$ cat src/rtl/call_scheduler.sv
// Purpose : elevator call scheduler; picks the next destination floor from
//           latched cabin/hall requests using a collective (sweep) policy.
// Latency : SELECT decides in 1 cycle; request to target_valid is 2 cycles.
// Backpr. : target/dir held stable in ISSUE until target_ready is sampled.
//
// Ports
//   clk, reset (async, active-low)
//   req_in/req_up/req_dn   latched cabin, hall-up, hall-down requests
//   cur_floor, arrived     car position and one-cycle stop pulse
//   target, target_valid,  destination handshake towards the motion unit
//   target_ready, dir      travel direction (1 = up)
//   door_req, door_done    door cycle request pulse / completion pulse
//   clr_in/clr_up/clr_dn   one-hot request-clear pulses on door opening
//   busy                   high whenever the FSM is not IDLE
//
// Optional build macro: SCHED_PARK_EN -- return an idle car to floor 0 after
// PARK_CYCLES idle cycles (no door cycle, no request clears on that trip).

module call_scheduler #(
   parameter int FLOORS      = 8,
   parameter int PARK_CYCLES = 1000,
   localparam int FW         = $clog2(FLOORS)
) (
   input  logic              clk,
   input  logic              reset,
   input  logic [FLOORS-1:0] req_in,
   input  logic [FLOORS-1:0] req_up,
   input  logic [FLOORS-1:0] req_dn,
   input  logic [FW-1:0]     cur_floor,
   input  logic              arrived,
   output logic [FW-1:0]     target,
   output logic              target_valid,
   input  logic              target_ready,
   output logic              dir,
   output logic              door_req,
   input  logic              door_done,
   output logic [FLOORS-1:0] clr_in,
   output logic [FLOORS-1:0] clr_up,
   output logic [FLOORS-1:0] clr_dn,
   output logic              busy
);

   typedef enum logic [2:0] {
      S_IDLE   = 3'd0,
      S_SELECT = 3'd1,
      S_ISSUE  = 3'd2,
      S_MOVING = 3'd3,
      S_DOOR   = 3'd4
   } state_t;

   state_t            state_q, state_d;
   logic              dir_q, dir_d;
   logic [FW-1:0]     target_q, target_d;
   logic              empty_q, empty_d;
   logic              door_req_q, door_req_d;
   logic [FLOORS-1:0] clr_in_q, clr_in_d;
   logic [FLOORS-1:0] clr_up_q, clr_up_d;
   logic [FLOORS-1:0] clr_dn_q, clr_dn_d;

`ifdef SCHED_PARK_EN
   localparam int PCW = $clog2(PARK_CYCLES + 1);
   logic           park_q, park_d;
   logic [PCW-1:0] park_cnt_q, park_cnt_d;
`endif

   logic              req_pend;
   logic              pri_found, sec_found;
   logic [FW-1:0]     pri_f, sec_f;
   logic              win_vld;
   logic [FW-1:0]     win_f;
   logic              win_dir;
   logic              enter_door;
   logic [FLOORS-1:0] floor_oh;

   assign req_pend = |(req_in | req_up | req_dn);
   assign floor_oh = FLOORS'(1) << cur_floor;

   // Candidate search. The primary set is "on the way" in the current
   // direction; the secondary set is the farthest opposite-direction hall call,
   // which turns the car around at the end of its sweep. Loop order is chosen
   // so the last hit is the winner (lowest when scanning down, highest up).
   always_comb begin
      pri_found = 1'b0;
      pri_f     = '0;
      sec_found = 1'b0;
      sec_f     = '0;
      if (dir_q) begin
         for (int f = FLOORS - 1; f >= 0; f--) begin
            if ((FW'(f) >= cur_floor) && (req_in[f] || req_up[f])) begin
               pri_found = 1'b1;
               pri_f     = FW'(f);
            end
         end
         for (int f = 0; f < FLOORS; f++) begin
            if ((FW'(f) > cur_floor) && req_dn[f]) begin
               sec_found = 1'b1;
               sec_f     = FW'(f);
            end
         end
      end else begin
         for (int f = 0; f < FLOORS; f++) begin
            if ((FW'(f) <= cur_floor) && (req_in[f] || req_dn[f])) begin
               pri_found = 1'b1;
               pri_f     = FW'(f);
            end
         end
         for (int f = FLOORS - 1; f >= 0; f--) begin
            if ((FW'(f) < cur_floor) && req_up[f]) begin
               sec_found = 1'b1;
               sec_f     = FW'(f);
            end
         end
      end
   end

   assign win_vld = pri_found || sec_found;
   assign win_f   = pri_found ? pri_f : sec_f;
   assign win_dir = pri_found ? dir_q : ~dir_q;

   always_comb begin
      state_d    = state_q;
      dir_d      = dir_q;
      target_d   = target_q;
      empty_d    = empty_q;
      enter_door = 1'b0;
      door_req_d = 1'b0;
      clr_in_d   = '0;
      clr_up_d   = '0;
      clr_dn_d   = '0;
`ifdef SCHED_PARK_EN
      park_d     = park_q;
      park_cnt_d = '0;
`endif

      case (state_q)
         S_IDLE: begin
            empty_d = 1'b0;
            if (req_pend) begin
               state_d = S_SELECT;
`ifdef SCHED_PARK_EN
            end else if (cur_floor != '0) begin
               if (park_cnt_q == PCW'(PARK_CYCLES - 1)) begin
                  target_d = '0;
                  dir_d    = 1'b0;
                  park_d   = 1'b1;
                  state_d  = S_ISSUE;
               end else begin
                  park_cnt_d = park_cnt_q + 1'b1;
               end
`endif
            end
         end

         S_SELECT: begin
            if (win_vld) begin
               empty_d = 1'b0;
               dir_d   = win_dir;
               if (win_f == cur_floor) begin
                  enter_door = 1'b1;
               end else begin
                  target_d = win_f;
                  state_d  = S_ISSUE;
               end
            end else if (empty_q) begin
               // Nothing in either direction: give up without a second flip.
               empty_d = 1'b0;
               state_d = S_IDLE;
            end else begin
               empty_d = 1'b1;
               dir_d   = ~dir_q;
            end
         end

         S_ISSUE: begin
            if (target_ready) begin
               state_d = S_MOVING;
            end
         end

         S_MOVING: begin
            if (arrived && (cur_floor == target_q)) begin
`ifdef SCHED_PARK_EN
               if (park_q) begin
                  park_d  = 1'b0;
                  state_d = S_IDLE;
               end else begin
                  enter_door = 1'b1;
               end
`else
               enter_door = 1'b1;
`endif
            end
         end

         S_DOOR: begin
            if (door_done) begin
               state_d = S_IDLE;
            end
         end

         default: begin
            state_d = S_IDLE;
         end
      endcase

      // Door opening clears the cabin call plus the hall call matching the
      // direction the car will leave in.
      if (enter_door) begin
         state_d    = S_DOOR;
         door_req_d = 1'b1;
         clr_in_d   = floor_oh;
         if (dir_d) begin
            clr_up_d = floor_oh;
         end else begin
            clr_dn_d = floor_oh;
         end
      end
   end

   always_ff @(posedge clk or negedge reset) begin
      if (!reset) begin
         state_q    <= S_IDLE;
         dir_q      <= 1'b1;
         target_q   <= '0;
         empty_q    <= 1'b0;
         door_req_q <= 1'b0;
         clr_in_q   <= '0;
         clr_up_q   <= '0;
         clr_dn_q   <= '0;
`ifdef SCHED_PARK_EN
         park_q     <= 1'b0;
         park_cnt_q <= '0;
`endif
      end else begin
         state_q    <= state_d;
         dir_q      <= dir_d;
         target_q   <= target_d;
         empty_q    <= empty_d;
         door_req_q <= door_req_d;
         clr_in_q   <= clr_in_d;
         clr_up_q   <= clr_up_d;
         clr_dn_q   <= clr_dn_d;
`ifdef SCHED_PARK_EN
         park_q     <= park_d;
         park_cnt_q <= park_cnt_d;
`endif
      end
   end

   assign target       = target_q;
   assign target_valid = (state_q == S_ISSUE);
   assign dir          = dir_q;
   assign door_req     = door_req_q;
   assign clr_in       = clr_in_q;
   assign clr_up       = clr_up_q;
   assign clr_dn       = clr_dn_q;
   assign busy         = (state_q != S_IDLE);

endmodule

$ cat config.mk
export PLATFORM = asap7
export DESIGN_NAME = call_scheduler
export DESIGN_NICKNAME = d
export VERILOG_FILES = /design/src/rtl/call_scheduler.sv
export SDC_FILE = /design/constraint.sdc
export NUM_CORES = 1
export LEC_CHECK = 0
export ABC_AREA = 0
export BUFFER_PORTS_ARGS = -buffer_cell BUFx2_ASAP7_75t_R
export CORE_ASPECT_RATIO = 0.75
export CORE_MARGIN = 1
export CORE_UTILIZATION = 53
export CORNER = WC
export CTS_CLUSTER_SIZE = 40
export DETAILED_ROUTE_END_ITERATION = 10
export PLACE_DENSITY = 0.86
export SLEW_MARGIN = 20
export SYNTH_ARGS = -nofsm -noshare
export SYNTH_HDL_FRONTEND = slang
export SYNTH_SLANG_ARGS = --single-unit
$ cat constraint.sdc
# times in ps, capacitances in fF
create_clock -name clk -period 970 [get_ports clk]
set_input_delay 194 -clock clk [delete_from_list [all_inputs] [get_ports clk]]
set_output_delay 194 -clock clk [all_outputs]
set_load 2 [all_outputs]
# Word level (Yosys, flattened, before mapping)
# Cells that the tools add are included.
# word_totals
reg_bits	33
latchBits	0
ramBits	0
romBits	0
n_memories	0
# classes
n_addsub	0
mul	0
n_div	0
order_cmp	28
n_eq_ne	12
n_shift	1
muxes	89
bitwise	4
reduce_logical	52
# ops
cell	n
two-way mux 3 bit	37
two-way mux 1 bit	44
two-way mux 8 bit	5
logical AND 1 bit	29
logical OR 1 bit	17
bitwise OR 8 bit	2
one-hot mux 3 bit (5 select lines)	1
greater-than comparator 3 bit, first input constant	4
less-or-equal comparator 3 bit, first input constant	4
greater-or-equal comparator 3 bit, first input constant	3
< comparator 3 bit, first input constant	3
!= test 4 bit, second input constant	2
OR reduction 8 bit	1
<< shifter 1 x 3 -> 8 bit, first input constant	1
equality test 3 x 2 -> 1 bit, second input constant	2
equality test 3 bit	2
greater-or-equal comparator 1 x 3 -> 1 bit, first input constant	2
greater-or-equal comparator 2 x 3 -> 1 bit, first input constant	2
greater-than comparator 2 x 3 -> 1 bit, first input constant	2
less-or-equal comparator 2 x 3 -> 1 bit, first input constant	2
< comparator 1 x 3 -> 1 bit, first input constant	2
< comparator 2 x 3 -> 1 bit, first input constant	2
!= test 3 bit, second input constant	2
AND reduction 6 bit	1
12 further kinds	14

# Depth between registers and ports, before layout
# Gate-level depths: netlist of run 1.
# depth
depth_word	17
depth_mapped	12
ltp_nobuf	10

# Worst setup path after synthesis of run 1
# OpenSTA, ideal clock, no wires.
# synth_timing
kind	input-to-reg
start	in cur_floor[2]
end	reg clr_dn_q[0], in the netlist clr_dn[0]
setup_time_ps	35.6
arrival_ps	720.5
path_slack_ps	213.9
path_stages	11
n_path_buf	2
path_cell_list	BUFx6f NOR3x1 AO32x1 OR5x1 AO21x1 AO21x1 AO21x1 AO221x2 OAI21x1 BUFx6f AND3x2
# synth_between
elab_chain_cells	16
# synth_lines
element	line	source
from (decl)	29	input logic [FW-1:0] cur_floor,
greater-than comparator 1 x 3 -> 1 bit (tied with other cells)	95	if ((FW'(f) > cur_floor) && req_dn[f]) begin
logical AND 1 bit, on equally long branches	n/a	
two-way mux 1 bit (tied with other cells)	95	
two-way mux 3 bit (tied with other cells) (6 in series)	95	
two-way mux 3 bit / two-way mux 1 bit (equally long branches)	87	if (dir_q) begin
two-way mux 3 bit	117	assign win_f = pri_found ? pri_f : sec_f;
equality test 3 bit	158	if (win_f == cur_floor) begin
two-way mux 1 bit	158	
two-way mux 1 bit	155	if (win_vld) begin
one-hot mux 1 bit (2 select lines)	135	case (state_q)
two-way mux 8 bit (*)	208	if (enter_door) begin
net clr_dn_d[0]	58	logic [FLOORS-1:0] clr_dn_q, clr_dn_d;
to (signal assigned)	242	clr_dn_q <= clr_dn_d;
to (decl)	58	
# Mark *: on every way through the listed nets, which the timed path passes. The rest lies on a longest branch.
# A chain may end at the register's enable or synchronous reset.

# Final worst setup path of run 1
# layout_timing
start	in cur_floor[1]
end	reg clr_dn_q[2], in the netlist clr_dn[2]
# The elaborated chain is that of the path after synthesis.

==> results.yml, run 1 <==
clocking:
  cts.sinks: 33
  path_clk_slew_ps: 49
  htreeDepth: 2
  cts_resized: 0
  clockBufferDepth: 2
  cts_buffers: 5
  cts_tree: "done"
  cts_setup_buffers: 0
  cts_root_buffer: "BUFx2"
  cts_hold_buf: 0
  clk_latency_ps: 77
run_status:
  status: "completed"
grt:
  grt_max_degree: 34
  overflow: 0
  grt_pass1_vias: 2711
  grt_pass1_wl_um: 1210
  grt.total_usage: 0.0898
drt:
  drt_pass1_iterations: 4
  drc: 0
  routedWlPerCell_um: 1.75
  antenna_left: 0
  vias_per_cell: 6.80
  vias: 2876
  first_iter_violations: 65
  drt-total-wl_um: 742
cells_and_area:
  drive_gt1_frac: 0.385
  diodes: 0
  final_area_sq_um: 42.7
  post-route-util: 0.647
  final_nets: 402
  area_growth_pct: 19.6
synth:
  synth_compound_area_frac: 0.230
  synthCells: 276
  synth_top_cells_by_area: "DFFASRHQNx1 35%, INVx1 5.8%, OR2x2 3.9%"
  synth_xor_area_frac: 0.0180
  yosysMostFrequentCell: "INVx1"
  syn-cell-area_sq_um: 35.7
  synth_comb_area_leader: "simple AND/OR/NAND/NOR gates"
  synth.avg_cell_area_sq_um: 0.129
  ys_seq_area_frac: 0.351
  synth_common_cells: "47 x INVx1, 33 x DFFASRHQNx1, 16 x OR2x2"
  synth-simple-area-share: 0.296
  synth.distinct_cells: 43
  asyncSetResetFlopFracSynth: 1.00
  yosys.area_share.adder: 0
  synth.top_cell.area_share: 0.351
  ys_ff_latch: 33
  synth-main-ff-cell: "DFFASRHQNx1"
  yosysWarningCount: 1
  synth.largest_area_cell: "DFFASRHQNx1"
setup_path:
  critPathBufInv: 2
  r2r-end: "clr_dn[2]"
  path_common_cell: "AO21x1"
  r2r_cells: 9
  critPathKind: "in -> reg"
  cp-end-kind: "flop"
  crit_path_cell_trace: "BUFx2 -> AND3x1 -> OAI21x1 -> OR5x1 -> AO21x1 -> AO21x1 -> AO21x1 -> AO221x2 -> OAI21x1 -> BUFx2 -> AND5x1"
  cp_max_fo: 20
  crit_arrival_ps: 858
  reg2reg_setup_slack_ps: 284
  critical-path-top-delay-family: "simple AND/OR/NAND/NOR gates"
  max_stage_delay_ps: 104
  required_ps: 1014
  slowest_stage: "AND3x1"
  worstSetupStartpointType: "input port"
  timing.rr.start: "dir"
timing:
  fin_crit_sh: 0.839
  worst-slew-pin-transition_ps: 214
  fin_ws_ps: 156
  setup_viol: 0
  fin_skew_ps: 7.95
  rsz0062_at_grt: "false"
  max_freq_mhz: 1230
  final_hold_viol_count: 0
  tns_ps: 0
  relSlewSlack: 0.331
  period_needed_ps: 814
  maxSlewViolCount: 0
place:
  dp_slack_ps: 77.8
  portBuffers: 62
  place_area_sq_um: 41.9
  dp_hpwl_um: 617
  place_congestion: 0.547
die:
  die-height_um: 9.10
  core_area_sq_um: 66.0
  initial_core_util: 0.541
  die-area_sq_um: 104
  ios: 63
  die_x_um: 11.5
  core.rowCount: 26
worst_hold_path:
  min_to: "target[1]"
  worstHoldStart: "target[1]"
  hold_path_depth: 1
  hold_path.class: "reg -> reg"
job:
  drv_cap: 0
power:
  ir_drop_mv: 0.775
  powerDensity_nw_per_um2: 2220
  total_power_mw: 0.0948
  leakage_nw: 437
-- kinds of logic after synthesis --
family	after synthesis
buf+inv	61
flops	33
xor+xnor	4
compound gates	69
simple gates	108
other cells	1
-- placed cells by master, fill, tap and decap left out, types with 3 or more instances in the layout --
cell type / synthesis / final
AND3x2: 10 / 10
OAI21x1: 9 / 9
AOI21x1: 8 / 8
NAND2x1: 13 / 13
OA211x2: 9 / 9
OR3x1: 8 / 8
OR4x1: 8 / 8
AO22x1: 3 / 3
AND2x2: 9 / 9
INVx1: 47 / 47
XNOR2x2: 4 / 4
AO32x1: 3 / 3
AND4x1: 9 / 9
DFFASRHQNx1: 33 / 33
OR2x2: 16 / 16
BUFx2: 5 / 71
AND3x1: 10 / 10
OR5x1: 3 / 3
NOR2x1: 13 / 13
OA22x2: 3 / 3
AO21x1: 15 / 15
TIEHIx1: 1 / 33
OA21x2: 9 / 9
-- state kept, by name (all words and copies together) (netlist names) --
signal	count
clr_in	8
dir	1
clr_dn	8
empty_q	1
target	3
state_q	3
clr_up	8
door_req	1
-- how the worst max path moves through the flow --
stage	startpoint	end	slack, ps	cells past startpoint
4_1_cts	cur_floor[2]	clr_dn[2]	161	12
2_1_floorplan	cur_floor[2]	clr_dn[0]	214	11
3_3_place_gp	cur_floor[2]	clr_dn[2]	98	12
3_5_place_dp	cur_floor[2]	clr_dn[2]	78	12
5_1_grt	cur_floor[2]	clr_dn[2]	141	12
6_report	cur_floor[1]	clr_dn[2]	156	11
-- per-stage QoR --
step / cells / hold WS, ps
final: 423 / 98.3
after CTS: 423 / 98.1
after global routing: 423 / 101
after detailed placement: 415 / 99.4
after global placement: 415 / 97.0
after floorplan: 308 / 89.2
-- cell type report --
class | instances | area, sq um
Tap cell | 52 | 1.52
Sequential cell | 33 | 12.5
Multi-Input combinational cell | 181 | 19.4
Timing Repair Buffer | 67 | 4.90
Inverter | 49 | 2.20
Tie cell | 33 | 1.44
Fill cell | 364 | 23.3
Clock inverter | 2 | 0.146
Clock buffer | 6 | 0.569
-- power by group --
group          switching [mW]  total (mW)  internal (mW)
Clock                  0.0108      0.0191        0.00820
Sequential            0.00461      0.0293         0.0246
Combinational          0.0247      0.0464         0.0214
Total                  0.0401      0.0948         0.0542
-- worst reg2reg max path, stage delays in order, from the launching register on --
cell and delay [ps]:
DFFASRHQNx1 158, INVx1 89, OA21x2 54, OAI21x1 17, OA22x2 48, OR2x2 43, OR3x1 44, OA211x2 55
AOI21x1 69, AND5x1 79
-- per-layer routing --
| layer | track usage | routed length, um | share of wire |
|---|---|---|---|
| M2 | 0.195 | 260 | 0.35 |
| M3 | 0.186 | 363 | 0.49 |
| M4 | 0.0256 | 87 | 0.12 |
| M5 | 0.0296 | 31 | 0.042 |
| M6 | 0 | 0 | 0 |
| M7 | 0 | 0 | 0 |
(Power assumes the default switching activity.)
==> run 2: changes to the inputs <==
ABC_AREA = 1   (was 0)
CORE_UTILIZATION = 51   (was 53)
clock period = 670 ps   (was 970 ps; I/O delays follow)
==> run 2 against run 1 <==
Effect of this change: register-to-register slack got worse by 200 ps; clock-buffer cell count rose by 1; hold slack got worse by 13 ps; die area rose by 13%; synthesized cell count rose by 21%; critical endpoint is now state_q[0]; non-clock buffer count rose by 33; combinational power rose to 2.8 times the previous value.
==> results.yml, run 2 <==
synth:
  synth_common_cells: "74 x INVx1, 38 x OAI21x1, 33 x DFFASRHQNx1"
  synth.largest_area_cell: "DFFASRHQNx1"
  synthCells: 333
  synth_top_cells_by_area: "DFFASRHQNx1 31%, OAI21x1 11%, INVx1 8.1%"
  ys_ff_latch: 33
  syn-cell-area_sq_um: 39.7
  synth.avg_cell_area_sq_um: 0.119
  synth-main-ff-cell: "DFFASRHQNx1"
  synth.top_cell.area_share: 0.315
  asyncSetResetFlopFracSynth: 1.00
  synth.distinct_cells: 29
  ys_seq_area_frac: 0.315
  yosysWarningCount: 1
  yosysMostFrequentCell: "INVx1"
grt:
  grt_pass1_wl_um: 1400
  overflow: 0
  grt_max_degree: 34
  grt.total_usage: 0.0927
  grt_pass1_vias: 3098
drt:
  vias_per_cell: 6.27
  routedWlPerCell_um: 1.67
  first_iter_violations: 67
  vias: 3265
  drc: 0
  routed-wl-m4_um: 132
  drt-total-wl_um: 871
  antenna_left: 0
  drt_pass1_iterations: 3
  m2Wirelength_um: 299
  route.m3.wl_um: 409
timing:
  fin_crit_sh: 0.935
  period_needed_ps: 626
  rsz0062_at_grt: "false"
  maxSlewViolCount: 0
  relSlewSlack: 0.296
  holdWs_ps: 85.2
  worst-slew-pin-transition_ps: 225
  max_freq_mhz: 1600
  fin_skew_ps: 6.45
  tns_ps: 0
  final_hold_viol_count: 0
  setup_viol: 0
clocking:
  htreeDepth: 2
  cts.sinks: 33
  cts_hold_buf: 0
  cts_root_buffer: "BUFx2"
  clockBufferDepth: 2
  cts_setup_buffers: 0
  cts_tree: "done"
  cts_resized: 0
  clk_latency_ps: 75
  path_clk_slew_ps: 44
  cts_buffers: 5
cells_and_area:
  multi_input_area_sq_um: 22.3
  final_cell_mix: "104 x BUFx2, 74 x INVx1, 38 x OAI21x1"
  diodes: 0
  fillers: 411
  area_growth_pct: 24.7
  post-route-util: 0.645
  final_nets: 496
  drive_gt1_frac: 0.329
  seq_area_sq_um: 12.5
  layout_commonest_cell: "BUFx2"
die:
  ios: 63
  die_x_um: 12.2
  initial_core_util: 0.517
  core_area_sq_um: 76.7
  die-height_um: 9.64
  die-area_sq_um: 118
  core.rowCount: 28
power:
  ir_drop_mv: 1.58
  powerDensity_nw_per_um2: 4040
  total_power_mw: 0.200
  leakage_nw: 500
setup_path:
  cp-startpoint: "cur_floor[2]"
  required_ps: 710
  timing.rr.start: "dir"
  r2r-end: "state_q[0]"
  cp_max_fo: 9
  reg2reg_setup_slack_ps: 79
  critPathKind: "in -> reg"
  crit_arrival_ps: 667
  worstSetupStartpointType: "input port"
  r2r_cells: 12
  cp-end-kind: "flop"
place:
  place_congestion: 0.673
  portBuffers: 62
  dp_hpwl_um: 764
run_status:
  status: "completed"
job:
  drv_cap: 0
worst_hold_path:
  hold_path.class: "in -> async"
## run 2: changes by cell type after synthesis, sizes merged, moves of 6 or more
| cell | before | now |
|---|---|---|
| AND2 | 10 | 17 |
| AND4 | 9 | 1 |
| AO21 | 15 | 8 |
| AOI21 | 8 | 24 |
| INV | 49 | 80 |
| NAND2 | 13 | 32 |
| NAND3 | 2 | 10 |
| NOR2 | 13 | 32 |
| OA211 | 9 | 1 |
| OAI21 | 9 | 38 |
| OR2 | 17 | 0 |
| OR3 | 8 | 2 |
## run 2: routing by layer
layer / part of all wire / global-route usage
M4: 0.15 / 0.0440
M6: 0 / 0
M7: 0 / 0
M2: 0.34 / 0.208
M3: 0.47 / 0.181
M5: 0.034 / 0.0181
## run 2: logic make-up after synthesis
kind of cell | after synthesis | share of synthesized area
AND/OR/NAND/NOR | 127 | 0.318
buffers and inverters | 88 | 0.123
AO/OA/AOI/OAI | 79 | 0.223
flip-flops | 33 | 0.315
XOR/XNOR | 5 | 0.0202
other | 1 | 0.00110
## run 2: through the flow
stage | instance area [sq um] | instances | setup WS, ps
floorplan | 41.2 | 365 | -1.44
global placement | 48.8 | 513 | -17.9
detailed placement | 48.8 | 513 | -31.1
CTS | 49.5 | 521 | 50.7
global route | 49.5 | 521 | 30.3
finish | 49.5 | 521 | 43.7
## run 2: worst max-delay path by stage
stage,end,slack [ps],cells after the start
final,state_q[0],44,16
after detailed placement,state_q[1],-31,16
after global placement,state_q[0],-18,16
after floorplan,clr_up[6],-1,15
after CTS,state_q[0],51,16
after global routing,state_q[1],30,16
## run 2: layout make-up
cell class | instances | share of cell area
Multi-Input combinational cell | 211 | 0.450
Clock buffer | 7 | 0.0124
Clock inverter | 1 | 0.00147
Tap cell | 56 | 0.0330
Tie cell | 33 | 0.0291
Inverter | 80 | 0.0724
Sequential cell | 33 | 0.253
Timing Repair Buffer | 100 | 0.149
## run 2: critical path: stages
cell and delay, ps:
BUFx2 45, BUFx2 51, NAND3x1 58, OAI21x1 35, OAI21x1 49, INVx1 29, AOI21x1 35, OAI21x1 29
NAND3x1 26, NAND2x1 25, NAND2x1 26, OAI21x1 22, BUFx2 42, INVx2 23, NAND2x1 17, OAI21x1 18
## run 2: power breakdown
part	internal, mW	switching, mW	total [mW]
sequential	0.0383	0.00551	0.0439
combinational	0.0519	0.0778	0.130
clock	0.0115	0.0148	0.0263
total	0.102	0.0981	0.200
